## src/rtl/tia_hsync_sequencer.sv

```systemverilog
// TIA horizontal timing: /4 colour-clock divider, s1/s2 step strobes, 6-bit LFSR
// line counter with RSYNC/WSYNC handling and registered HSYNC/HBLANK decode.
module tia_hsync_sequencer #(
  parameter int unsigned LINE_STEPS = 57,
  parameter int unsigned HSYNC_ON   = 4,
  parameter int unsigned HSYNC_OFF  = 8,
  parameter int unsigned HBLANK_OFF = 17
) (
  input  logic       clk,
  input  logic       reset_n,
  input  logic       rsync,
  input  logic       wsync,
  output logic [5:0] hcount,
  output logic [1:0] phase,
  output logic       s1,
  output logic       s2,
  output logic       hsync,
  output logic       hblank,
  output logic       line_start,
  output logic       rdy
);

  function automatic logic [5:0] lfsr_step(input logic [5:0] cur);
    return {cur[1] ^ ~cur[0], cur[5:1]};
  endfunction

  function automatic logic [5:0] lfsr_at(input int unsigned n);
    logic [5:0] s;
    s = '0;
    for (int unsigned i = 0; i < n; i++) s = lfsr_step(s);
    return s;
  endfunction

  localparam logic [5:0] WRAP_STATE       = lfsr_at(LINE_STEPS - 1);
  localparam logic [5:0] HSYNC_ON_STATE   = lfsr_at(HSYNC_ON);
  localparam logic [5:0] HSYNC_OFF_STATE  = lfsr_at(HSYNC_OFF);
  localparam logic [5:0] HBLANK_OFF_STATE = lfsr_at(HBLANK_OFF);
  localparam logic [5:0] LOCKUP_STATE     = '1;

  typedef enum logic {RUN, WAIT_LINE} wsync_state_t;

  logic [1:0]   phase_r, phase_nx;
  logic [5:0]   hcount_r, hcount_nx;
  logic         hsync_r, hsync_nx;
  logic         hblank_r, hblank_nx;
  logic         line_start_r, line_start_nx;
  logic         s1_r, s2_r;
  logic         pend_r, pend_nx;
  logic         commit;
  wsync_state_t wstate, wstate_nx;

  always_ff @(posedge clk or negedge reset_n) begin
    if (!reset_n) begin
      phase_r      <= '0;
      hcount_r     <= '0;
      hsync_r      <= 1'b0;
      hblank_r     <= 1'b1;
      line_start_r <= 1'b0;
      s1_r         <= 1'b0;
      s2_r         <= 1'b0;
      pend_r       <= 1'b0;
      wstate       <= RUN;
    end else begin
      phase_r      <= phase_nx;
      hcount_r     <= hcount_nx;
      hsync_r      <= hsync_nx;
      hblank_r     <= hblank_nx;
      line_start_r <= line_start_nx;
      s1_r         <= (phase_nx == 2'd1);
      s2_r         <= (phase_nx == 2'd3);
      pend_r       <= pend_nx;
      wstate       <= wstate_nx;
    end
  end

  always_comb begin
    commit        = (phase_r == 2'd3);
    phase_nx      = phase_r + 2'd1;
    hcount_nx     = hcount_r;
    hsync_nx      = hsync_r;
    hblank_nx     = hblank_r;
    line_start_nx = 1'b0;
    pend_nx       = pend_r | rsync;
    if (commit) begin
      pend_nx = 1'b0;
      if (pend_r || rsync || hcount_r == WRAP_STATE || hcount_r == LOCKUP_STATE)
        hcount_nx = '0;
      else
        hcount_nx = lfsr_step(hcount_r);
      // Decode tracks the state being loaded so hsync/hblank stay aligned with hcount.
      if (hcount_nx == '0) begin
        line_start_nx = 1'b1;
        hsync_nx      = 1'b0;
        hblank_nx     = 1'b1;
      end else begin
        if (hcount_nx == HSYNC_ON_STATE)   hsync_nx  = 1'b1;
        if (hcount_nx == HSYNC_OFF_STATE)  hsync_nx  = 1'b0;
        if (hcount_nx == HBLANK_OFF_STATE) hblank_nx = 1'b0;
      end
    end
  end

  always_comb begin
    wstate_nx = wstate;
    case (wstate)
      RUN:       if (wsync) wstate_nx = WAIT_LINE;
      WAIT_LINE: if (line_start_nx) wstate_nx = RUN;
      default:   wstate_nx = RUN;
    endcase
  end

  assign hcount     = hcount_r;
  assign phase      = phase_r;
  assign s1         = s1_r;
  assign s2         = s2_r;
  assign hsync      = hsync_r;
  assign hblank     = hblank_r;
  assign line_start = line_start_r;
  assign rdy        = (wstate == RUN);

endmodule

```

## config.mk

```make
export PLATFORM = asap7
export DESIGN_NAME = tia_hsync_sequencer
export DESIGN_NICKNAME = d
export VERILOG_FILES = /design/src/rtl/tia_hsync_sequencer.sv
export SDC_FILE = /design/constraint.sdc
export NUM_CORES = 1
export LEC_CHECK = 0
export ABC_CLOCK_PERIOD_IN_PS = 170
export BUFFER_PORTS_ARGS = -buffer_cell BUFx4_ASAP7_75t_R
export CELL_PAD_IN_SITES_DETAIL_PLACEMENT = 0
export CELL_PAD_IN_SITES_GLOBAL_PLACEMENT = 1
export CORE_MARGIN = 3
export CORE_UTILIZATION = 39
export CORNER = BC
export CTS_CLUSTER_SIZE = 16
export DETAILED_ROUTE_END_ITERATION = 12
export PLACE_DENSITY_LB_ADDON = 0.12
export REMOVE_ABC_BUFFERS = 1
export SYNTH_ARGS = -nofsm -noshare
export SYNTH_HDL_FRONTEND = slang
export SYNTH_SLANG_ARGS = --single-unit
```

## constraint.sdc

```tcl
# times in ps, capacitances in fF
create_clock -name clk -period 170 [get_ports clk]
set_input_delay 34 -clock clk [delete_from_list [all_inputs] [get_ports clk]]
set_output_delay 34 -clock clk [all_outputs]
set_load 5 [all_outputs]
```

## asap7_excerpts/config.mk

```make
# Excerpt of asap7/config.mk
# The design's config.mk overrides what is set with ?=.
export DONT_USE_CELLS          = *x1p*_ASAP7* *xp*_ASAP7*
export DONT_USE_CELLS          += SDF* ICG*
export IO_PLACER_H             ?= M4
export IO_PLACER_V             ?= M5
export MIN_ROUTING_LAYER       ?= M2
export MIN_CLK_ROUTING_LAYER   ?= M4
export MAX_ROUTING_LAYER       ?= M7
```

## asap7_excerpts/tech.lef

```lef
# Excerpt of asap7/lef/asap7_tech_1x_201209.lef
LAYER M2
  TYPE ROUTING ;
  DIRECTION HORIZONTAL ;
  WIDTH 0.018 ;
  PITCH 0.045 0.036 ;
END M2
LAYER M3
  TYPE ROUTING ;
  DIRECTION VERTICAL ;
  PITCH 0.036 ;
  WIDTH 0.018 ;
END M3
LAYER M4
  TYPE ROUTING ;
  DIRECTION HORIZONTAL ;
  PITCH 0.048 ;
  WIDTH 0.024 ;
END M4
LAYER M5
  TYPE ROUTING ;
  DIRECTION VERTICAL ;
  PITCH 0.048 ;
  WIDTH 0.024 ;
END M5
LAYER M6
  TYPE ROUTING ;
  DIRECTION HORIZONTAL ;
  PITCH 0.064 ;
  WIDTH 0.032 ;
END M6
LAYER M7
  TYPE ROUTING ;
  DIRECTION VERTICAL ;
  PITCH 0.064 ;
  WIDTH 0.032 ;
  TYPE ROUTING ;
  DIRECTION VERTICAL ;
END M7
# Excerpt of asap7/lef/asap7sc7p5t_28_R_1x_220121a.lef
SITE asap7sc7p5t
  CLASS CORE ;
  SIZE 0.054 BY 0.270 ;
END asap7sc7p5t
```

## asap7_excerpts/setRC.tcl

```tcl
# Excerpt of asap7/setRC.tcl
# Resistance in kohm and capacitance in fF, per um of wire. Final timing uses extracted values instead.
set_layer_rc -layer M2 -resistance 4.62311E-02 -capacitance 1.84542E-01
set_layer_rc -layer M3 -resistance 3.63251E-02 -capacitance 1.53955E-01
set_layer_rc -layer M4 -resistance 2.03083E-02 -capacitance 1.89434E-01
set_layer_rc -layer M5 -resistance 1.93005E-02 -capacitance 1.71593E-01
set_layer_rc -layer M6 -resistance 1.18619E-02 -capacitance 1.76146E-01
set_layer_rc -layer M7 -resistance 1.25311E-02 -capacitance 1.47030E-01
set_wire_rc -signal -resistance 3.23151E-02 -capacitance 1.73323E-01
set_wire_rc -clock -resistance 5.13971E-02 -capacitance 1.44549E-01
```

## asap7_excerpts/cells.lib

```liberty
/* Excerpt of the cell library that the flow read, with its values unchanged. It holds, for a
   selection of cell families, the type with the most total area after synthesis (run 1). It also
   covers part of the worst setup path after layout (run 1). Delay tables are given for some arcs of
   that path, cut to the rows and columns near its slews and loads. Where several tables fit an
   arc's edges, the slowest sets its delay; tables that set no delay on this path are left out. All
   files have the units and conditions of the first. Everything else is left out. */
/* asap7/lib/NLDM/asap7sc7p5t_AO_RVT_FF_nldm_211120.lib.gz */
library (asap7sc7p5t_AO_RVT_FF_nldm_211120) {
  delay_model : table_lookup;
  capacitive_load_unit (1,ff);
  leakage_power_unit : "1pW";
  time_unit : "1ps";
  voltage_unit : "1V";
  nom_temperature : 0;
  nom_voltage : 0.77;
  operating_conditions (PVT_0P77V_0C) {
    process : 1;
    temperature : 0;
    voltage : 0.77;
  }
  lu_table_template (delay_template_7x7_x1) {
    variable_1 : input_net_transition;
    variable_2 : total_output_net_capacitance;
  }
  cell (AO21x2_ASAP7_75t_R) {
    area : 0.10206;
    pin (Y) {
      direction : output;
      function : "(A1 * A2) + (B)";
      max_capacitance : 92.16;
      timing () {
        related_pin : "A1";
        timing_sense : positive_unate;
        timing_type : combinational;
        cell_rise (delay_template_7x7_x1) {
          index_1 ("10, 20");
          index_2 ("2.88, 5.76");
          values ( \
            "18.4379, 22.793", \
            "20.1772, 24.5338" \
          );
        }
      }
      timing () {
        related_pin : "B";
        timing_sense : positive_unate;
        timing_type : combinational;
        when : "(!A1 * !A2)";
        cell_rise (delay_template_7x7_x1) {
          index_1 ("10, 20, 40");
          index_2 ("1.44, 2.88");
          values ( \
            "13.3246, 15.5158", \
            "16.0023, 18.182", \
            "19.526, 21.7425" \
          );
        }
      }
    }
    pin (A1) {
      direction : input;
      capacitance : 0.619635;
      rise_capacitance : 0.619635;
      fall_capacitance : 0.612907;
    }
    pin (A2) {
      direction : input;
      capacitance : 0.635558;
      rise_capacitance : 0.635482;
      fall_capacitance : 0.635558;
    }
    pin (B) {
      direction : input;
      capacitance : 0.635811;
      rise_capacitance : 0.628616;
      fall_capacitance : 0.635811;
    }
  }
}
/* asap7/lib/NLDM/asap7sc7p5t_INVBUF_RVT_FF_nldm_220122.lib.gz */
library (asap7sc7p5t_INVBUF_RVT_FF_nldm_211120) {
  cell (INVx1_ASAP7_75t_R) {
    area : 0.04374;
    leakage_power () {
      value : 32.6162;
    }
    pin (Y) {
      direction : output;
      function : "!A";
      max_capacitance : 46.08;
    }
    pin (A) {
      direction : input;
      capacitance : 0.683716;
      rise_capacitance : 0.683678;
      fall_capacitance : 0.683716;
    }
  }
}
/* asap7/lib/NLDM/asap7sc7p5t_OA_RVT_FF_nldm_211120.lib.gz */
library (asap7sc7p5t_OA_RVT_FF_nldm_211120) {
  lu_table_template (delay_template_7x7_x1) {
    variable_1 : input_net_transition;
    variable_2 : total_output_net_capacitance;
  }
  cell (OA21x2_ASAP7_75t_R) {
    area : 0.10206;
    pin (Y) {
      direction : output;
      function : "(A1 * B) + (A2 * B)";
      max_capacitance : 92.16;
      timing () {
        related_pin : "A1";
        timing_sense : positive_unate;
        timing_type : combinational;
        cell_rise (delay_template_7x7_x1) {
          index_1 ("10, 20, 40");
          index_2 ("1.44, 2.88, 5.76, 11.52");
          values ( \
            "17.2546, 19.8084, 24.1784, 32.1385", \
            "20.0816, 22.6091, 26.9702, 34.9336", \
            "24.225, 26.8158, 31.2289, 39.2793" \
          );
        }
      }
    }
    pin (A1) {
      direction : input;
      capacitance : 0.618357;
      rise_capacitance : 0.61012;
      fall_capacitance : 0.618357;
    }
    pin (A2) {
      direction : input;
      capacitance : 0.64849;
      rise_capacitance : 0.64849;
      fall_capacitance : 0.648421;
    }
    pin (B) {
      direction : input;
      capacitance : 0.636321;
      rise_capacitance : 0.636321;
      fall_capacitance : 0.629252;
    }
  }
  cell (OAI21x1_ASAP7_75t_R) {
    area : 0.11664;
    leakage_power () {
      value : 91.5746;
    }
    pin (Y) {
      direction : output;
      function : "(!A1 * !A2) + (!B)";
      max_capacitance : 46.08;
      timing () {
        related_pin : "B";
        timing_sense : negative_unate;
        timing_type : combinational;
        when : "(!A1 * A2)";
        cell_rise (delay_template_7x7_x1) {
          index_1 ("5, 10, 20");
          index_2 ("0.72, 1.44");
          values ( \
            "4.5153, 5.54415", \
            "5.77036, 7.0775", \
            "7.50921, 9.28714" \
          );
        }
      }
    }
    pin (A1) {
      direction : input;
      capacitance : 1.23921;
      rise_capacitance : 1.23921;
      fall_capacitance : 1.22492;
    }
    pin (A2) {
      direction : input;
      capacitance : 1.07892;
      rise_capacitance : 1.07761;
      fall_capacitance : 1.07892;
    }
    pin (B) {
      direction : input;
      capacitance : 1.37889;
      rise_capacitance : 1.37827;
      fall_capacitance : 1.37889;
    }
  }
}
/* asap7/lib/NLDM/asap7sc7p5t_SIMPLE_RVT_FF_nldm_211120.lib.gz */
library (asap7sc7p5t_SIMPLE_RVT_FF_nldm_250407) {
  lu_table_template (delay_template_7x7) {
    variable_1 : input_net_transition;
    variable_2 : total_output_net_capacitance;
  }
  cell (OR4x2_ASAP7_75t_R) {
    area : 0.11664;
    pin (Y) {
      direction : output;
      function : "(A) + (B) + (C) + (D)";
      max_capacitance : 92.16;
      timing () {
        related_pin : "D";
        timing_sense : positive_unate;
        timing_type : combinational;
        cell_fall (delay_template_7x7) {
          index_1 ("20, 40");
          index_2 ("1.44, 2.88");
          values ( \
            "33.878, 37.1541", \
            "36.5125, 39.7872" \
          );
        }
      }
    }
    pin (A) {
      direction : input;
      capacitance : 0.656953;
      rise_capacitance : 0.656953;
      fall_capacitance : 0.655805;
    }
    pin (B) {
      direction : input;
      capacitance : 0.61397;
      rise_capacitance : 0.602273;
      fall_capacitance : 0.61397;
    }
    pin (C) {
      direction : input;
      capacitance : 0.611683;
      rise_capacitance : 0.599487;
      fall_capacitance : 0.611683;
    }
    pin (D) {
      direction : input;
      capacitance : 0.629715;
      rise_capacitance : 0.616013;
      fall_capacitance : 0.629715;
    }
  }
}
/* asap7/lib/NLDM/asap7sc7p5t_SEQ_RVT_FF_nldm_220123.lib */
library (asap7sc7p5t_SEQ_RVT_FF_nldm_220123) {
  lu_table_template (delay_template_7x7) {
    variable_1 : input_net_transition;
    variable_2 : total_output_net_capacitance;
  }
  cell (DFFASRHQNx1_ASAP7_75t_R) {
    area : 0.37908;
    leakage_power () {
      value : 190.671;
    }
    pin (QN) {
      direction : output;
      function : "IQN";
      max_capacitance : 46.08;
      timing () {
        related_pin : "CLK";
        timing_sense : non_unate;
        timing_type : rising_edge;
        cell_fall (delay_template_7x7) {
          index_1 ("5, 10, 20");
          index_2 ("2.88, 5.76, 11.52");
          values ( \
            "46.7566, 56.3899, 71.9257", \
            "48.2945, 57.9249, 73.4601", \
            "51.0991, 60.73, 76.2625" \
          );
        }
      }
    }
    pin (CLK) {
      direction : input;
      capacitance : 0.503152;
      rise_capacitance : 0.503152;
      fall_capacitance : 0.502958;
    }
    pin (D) {
      direction : input;
      capacitance : 0.623429;
      rise_capacitance : 0.623429;
      fall_capacitance : 0.620511;
    }
    pin (RESETN) {
      direction : input;
      capacitance : 0.802909;
      rise_capacitance : 0.802909;
      fall_capacitance : 0.800303;
    }
    pin (SETN) {
      direction : input;
      capacitance : 1.16446;
      rise_capacitance : 1.16211;
      fall_capacitance : 1.16446;
    }
    ff (IQN,IQNN) {
      clear : "!SETN";
      clocked_on : "CLK";
      next_state : "!D";
      preset : "!RESETN";
    }
  }
}
```

### The excerpt's cells in the synthesized netlist (run 1)

Instances and area
* DFFASRHQNx1: count 15, total area 5.686 um^2
* OAI21x1: count 6, total area 0.700 um^2
* INVx1: count 15, total area 0.656 um^2
* OA21x2: count 4, total area 0.408 um^2
* AO21x2: count 2, total area 0.204 um^2
* OR4x2: count 1, total area 0.117 um^2
* other types (16): count 32, total area 3.543 um^2
* all cells: count 75, total area 11.314 um^2

### Slew, load and delay along the final worst setup path (run 1)

Loads are pin plus wire capacitance. Wire resistance can move a delay away from a plain table lookup.

* path type: register to register
* clock arrival at the launching flip-flop: 30.6 ps

Arcs
* DFFASRHQNx1: pins CLK to QN, transitions rise to fall, wire delay to the input 0.0 ps, slew at the input 18.1 ps, fanout 4, load capacitance 3.77 fF, arc delay 53.4 ps, output arrival 84.0 ps
* OR4x2: pins D to Y, transitions fall to fall, wire delay to the input 0.3 ps, slew at the input 32.2 ps, fanout 2, load capacitance 2.28 fF, arc delay 37.3 ps, output arrival 121.6 ps
* OAI21x1: pins B to Y, transitions fall to rise, wire delay to the input 0.1 ps, slew at the input 14.4 ps, fanout 1, load capacitance 0.74 fF, arc delay 6.6 ps, output arrival 128.3 ps
* AO21x2: pins A1 to Y, transitions rise to rise, wire delay to the input 0.1 ps, slew at the input 11.8 ps, fanout 6, load capacitance 4.56 fF, arc delay 21.1 ps, output arrival 149.4 ps
* OA21x2: pins A1 to Y, transitions rise to rise, wire delay to the input 0.2 ps, slew at the input 18.2 ps, fanout 4, load capacitance 3.73 fF, arc delay 23.3 ps, output arrival 173.0 ps
* AO21x2: pins B to Y, transitions rise to rise, wire delay to the input 0.2 ps, slew at the input 15.7 ps, fanout 1, load capacitance 0.66 fF, arc delay 13.7 ps, output arrival 186.8 ps

* arrival time: 186.9 ps
* required time: 189.8 ps
* setup slack: 2.9 ps

==> results of run 1 <==
==> state kept, by name, summed over array words and instances, names as in the netlist <==
signal and count:
hcount 6, hsync 1, s1 1, phase 2, s2 1, hblank 1, line_start 1, wstate 1
pend_r 1
==> power breakdown <==
group	switching (uW)	internal, uW
Clock	41.9	31.4
Combinational	12.0	6.78
Sequential	0.983	87.8
Total	54.9	126
==> area by class of cell <==
class,instances,area [um2],share of cell area
multi-input cells,40,4.37,0.272
tie cells,15,0.656,0.0408
flip-flops and latches,15,5.69,0.354
clock buffers,4,0.292,0.0181
repair buffers,35,3.30,0.205
well taps,38,1.11,0.0690
inverters,15,0.656,0.0408
==> stage by stage <==
| step | setup slack [ps] | total power (uW) |
|---|---|---|
| after floorplan | -8.14 | 101 |
| after global placement | 6.78 | 110 |
| after detailed placement | 4.65 | 110 |
| after CTS | 0.530 | 182 |
| after global routing | -1.01 | 189 |
| final | 2.93 | 181 |
==> path summary, 6_finish.rpt <==
| check | start | end | slack (ps) | cells past startpoint |
|---|---|---|---|---|
| max | hcount[1] | hblank | 3 | 5 |
| min | reset_n | pend_r | 12 | 2 |
| max reg2reg | hcount[1] | hblank | 3 | 5 |
| min reg2reg | wstate | wstate | 47 | 2 |
| max in group asynchronous | reset_n | hblank | 135 | 2 |
| min in group clk | wsync | wstate | 19 | 3 |
==> cells by family (layout without fill, tap and decap cells) <==
group                  Yosys count  count (layout)  share of synthesized area
buffers and inverters           19              54                      0.107
flip-flops                      15              15                      0.503
XOR/XNOR                         2               2                     0.0284
other                            1              15                    0.00387
AO/OA/AOI/OAI                   16              16                      0.165
AND/OR/NAND/NOR                 22              22                      0.193
==> placed cells by master (no fill, tap or decap), drive strengths merged, types with 3 or more instances in the layout <==
cell       synthesis  routed
BUF                4      39
INV               15      15
DFFASRHQN         15      15
TIEHI              1      15
OAI21              6       6
NOR2               4       4
NAND2              4       4
OA21               4       4
AND2               3       3
OR3                3       3
==> metal layers <==
layer | global-route usage | vias up
M1 | - | 322
M2 | 0.0422 | 418
M3 | 0.0429 | 41
M4 | 0.0129 | 15
M5 | 0.00988 | 0
M6 | 0 | 0
M7 | 0 | -
==> repair_timing <==
item / CTS / global route
setup endpoints to repair: 0 / 6
setup buffers: 0 / 8
hold endpoints to repair: 0 / 2
hold buffers: 0 / 1
==> worst max-delay path, cell delays in order, from the launching register on <==
cell and delay (ps):
DFFASRHQNx1 53, OR4x2 37, OAI21x1 7, AO21x2 21, OA21x2 23, AO21x2 14
==> results.toml, run 1 <==
[run_status]
status = "completed"

[cells_and_area]
nets = 129
drive_gt1_frac = 0.452
insertedDiodeCount = 0
n_fill_cell = 155
syn_to_final_growth_pct = 42.0
final_cell_count_no_fill = 162
design_area_um2 = 16.1
postLayoutCoreUtil = 0.586

[die]
die-width_um = 11.4
fp.dieH_um = 11.4
initial_core_util = 0.413
die_area_um2 = 130
fp.coreArea_um2 = 27.4
placementRows = 19
io_pins = 18

[grt]
grt_max_degree = 16
grt-ovfl-total = 0
grt_pass1_wl_um = 355
grt.total_usage = 0.0221
grt_pass1_vias = 758

[detailed_routing]
route.m3.wl_um = 110
routed_wl_um = 226
vias_per_cell = 4.91
wl_per_cell_um = 1.40
ant_nets = 0
highest_layer = "M5"
wl_m4_um = 24
drc_errors = 0
vias = 796
first_pass_iters = 2
wl_m2_um = 75
drtIter0Drc = 29

[sta]
min_period_ps = 167
worst_pin_slew_ps = 37.4
timing.fmax_mhz = 5990
fin_skew_ps = 2.94
rsz0062_at_grt = "true"
maxSlewViolCount = 0
timing.hold.ws_ps = 12.2
finalHoldViolCount = 0
tns_ps = 0
setup_viol = 0
slew-limit-headroom = 0.883
period_share = 0.983

[synthesis]
synth_area_um2 = 11.3
syn_inst = 75
yosysTopAreaCellShare = 0.503
synth_commonest_cells = "DFFASRHQNx1, INVx1, OAI21x1"
synth-warning-count = 1
synthTopCellsByArea = "DFFASRHQNx1, OAI21x1, INVx1"
synth_seq_cells = 15
synth_flop_cell = "DFFASRHQNx1"
avgSynthCellArea_um2 = 0.151
synth_seq_area_share = 0.503
netlist-cell-type-count = 22
synth_area_leader_cell = "DFFASRHQNx1"
async_flop_share = 1.00

[cts]
cts.repair.resized = 0
clock_sinks = 15
cts_root_buf = "BUFx2"
cts_tree = "built"
clk_pin_slew_worst_paths_ps = 20
cts_buffer_depth = 2
ctsHtreeMaxLevel = 1
numCtsBuffers = 3
clk_latency_ps = 32

[run]
cap_violations = 0

[setup_path]
path_class = "flip-flop to flip-flop"
endpoint_kind = "flip-flop"
start_kind = "flip-flop"
required_ps = 190
path_max_fanout = 6
arrival_ps = 187

[place]
place_congestion = 0.472
place_hpwl_um = 185
numPortBuffers = 17
place_inst = 149
placed_cell_area_um2 = 15.0

[power_and_ir_drop]
pwr_density_cell_mw_per_mm2 = 11300
p_leak_uw = 0.0103
ir_worst_vdd_v = 0.00497

[hold_path]
hp-class = "input pin to asynchronous set/reset pin"
Note: power is estimated with default switching activity, not from simulation.
==> run 2: changes to the inputs <==
Settings changed: CELL_PAD_IN_SITES_DETAIL_PLACEMENT 0 to unset, CELL_PAD_IN_SITES_GLOBAL_PLACEMENT 1 to unset, CORE_UTILIZATION 39 to 48.
==> results.toml, run 2 (synthesis gave the netlist of run 1 again) <==
[run_status]
status = "completed"

[cts]
clk_pin_slew_worst_paths_ps = 21
ctsHtreeMaxLevel = 1
clock_sinks = 15
cts_root_buf = "BUFx2"
cts_buffer_depth = 2
clk_latency_ps = 33
cts_tree = "built"
numCtsBuffers = 3

[sta]
fin_skew_ps = 2.49
slew-limit-headroom = 0.884
finalHoldViolCount = 0
min_period_ps = 170
timing.hold.ws_ps = 11.5
rsz0062_at_grt = "true"
setup_viol = 0
timing.fmax_mhz = 5880
period_share = 1.00
maxSlewViolCount = 0
worst_slack_ps = 0.0611
worst_pin_slew_ps = 37.0

[place]
placed_cell_area_um2 = 14.9
place_hpwl_um = 186
numPortBuffers = 17
place_congestion = 0.501
dp_slack_ps = -0.371
place_inst = 144

[cells_and_area]
drive_gt1_frac = 0.443
final_cell_mix = "INVx1, DFFASRHQNx1, TIEHIx1, BUFx4, BUFx3"
largest_reg_flops = 6
design_area_um2 = 16.1
syn_to_final_growth_pct = 42.1
postLayoutCoreUtil = 0.729
n_fill_cell = 128
final_cell_count_no_fill = 156
nets = 127
insertedDiodeCount = 0

[detailed_routing]
vias_per_cell = 5.12
first_pass_iters = 2
routed_wl_um = 237
drc_errors = 0
ant_nets = 0
vias = 799
drtIter0Drc = 25
wl_m4_um = 27
route.m3.wl_um = 113
wl_per_cell_um = 1.52
wl_m2_um = 86

[setup_path]
start_kind = "flip-flop"
endpoint_kind = "flip-flop"
path_max_fanout = 4
crit_buf_inv = 1
arrival_ps = 192
crit_slowest_cell = "DFFASRHQNx1"
required_ps = 192
path_class = "flip-flop to flip-flop"
path_cells = "BUFx6f -> XOR2x2 -> AND5x1 -> OA21x2 -> AO21x2"
slowest_delay_ps = 52
cp_top_family = "flip-flops"

[die]
die_area_um2 = 118
die-width_um = 10.9
fp.dieH_um = 10.9
initial_core_util = 0.513
fp.coreArea_um2 = 22.1
placementRows = 17
io_pins = 18

[power_and_ir_drop]
pwr_density_cell_mw_per_mm2 = 13500
p_leak_uw = 0.0105
ir_worst_vdd_v = 0.00494

[run]
cap_violations = 0

[grt]
grt_pass1_vias = 763
grt.total_usage = 0.0247
grt-ovfl-total = 0
grt_pass1_wl_um = 373
grt_max_degree = 16

[hold_path]
hp-class = "input pin to asynchronous set/reset pin"
[run 2: changes by cell type in the layout (fill, tap and decap cells not counted), sizes merged]
cell,before,now
BUF,39,37
[run 2: area by class of cell]
| type | count | area, um2 | share of cell area |
|---|---|---|---|
| Tie cell | 15 | 0.656 | 0.0408 |
| Timing Repair Buffer | 33 | 3.27 | 0.203 |
| Multi-Input combinational cell | 40 | 4.37 | 0.272 |
| Clock buffer | 4 | 0.452 | 0.0281 |
| Inverter | 15 | 0.656 | 0.0408 |
| Sequential cell | 15 | 5.69 | 0.354 |
| Tap cell | 34 | 0.991 | 0.0617 |
[run 2: what timing repair did]
action                     in CTS  in global routing
setup endpoints to repair       2                  6
hold endpoints to repair        0                  2
gates resized for setup         0                  2
setup buffers                   2                  5
pin swaps                       2                  3
hold buffers                    0                  1
[run 2: path summary, 6_finish.rpt]
check	from	to	slack [ps]	cells past startpoint
setup / recovery	hcount[0]	hblank	0.06	5
hold / removal	reset_n	line_start	12	2
setup reg to reg	hcount[0]	hblank	0.06	5
hold reg to reg	wstate	wstate	47	2
max in group asynchronous	reset_n	hblank	136	2
min in group clk	wsync	wstate	16	3
[run 2: routing by layer]
layer | track usage | up-vias | share of wire
M2 | 0.0470 | 422 | 0.36
M1 | - | 318 | -
M7 | 0 | - | 0
M3 | 0.0475 | 47 | 0.48
M4 | 0.0149 | 12 | 0.11
M5 | 0.0113 | 0 | 0.042
M6 | 0 | 0 | 0
[run 2: power breakdown]
| part | internal [uW] | switching (uW) |
|---|---|---|
| registers | 87.7 | 0.983 |
| clock network | 63.4 | 45.4 |
| logic | 7.35 | 12.3 |
[run 2: stage by stage]
step | power [uW] | TNS, ps
after global placement | 110 | 0
after floorplan | 101 | -8.14
final | 217 | 0
after CTS | 218 | -0.670
after detailed placement | 110 | -0.371
after global routing | 225 | -2.10
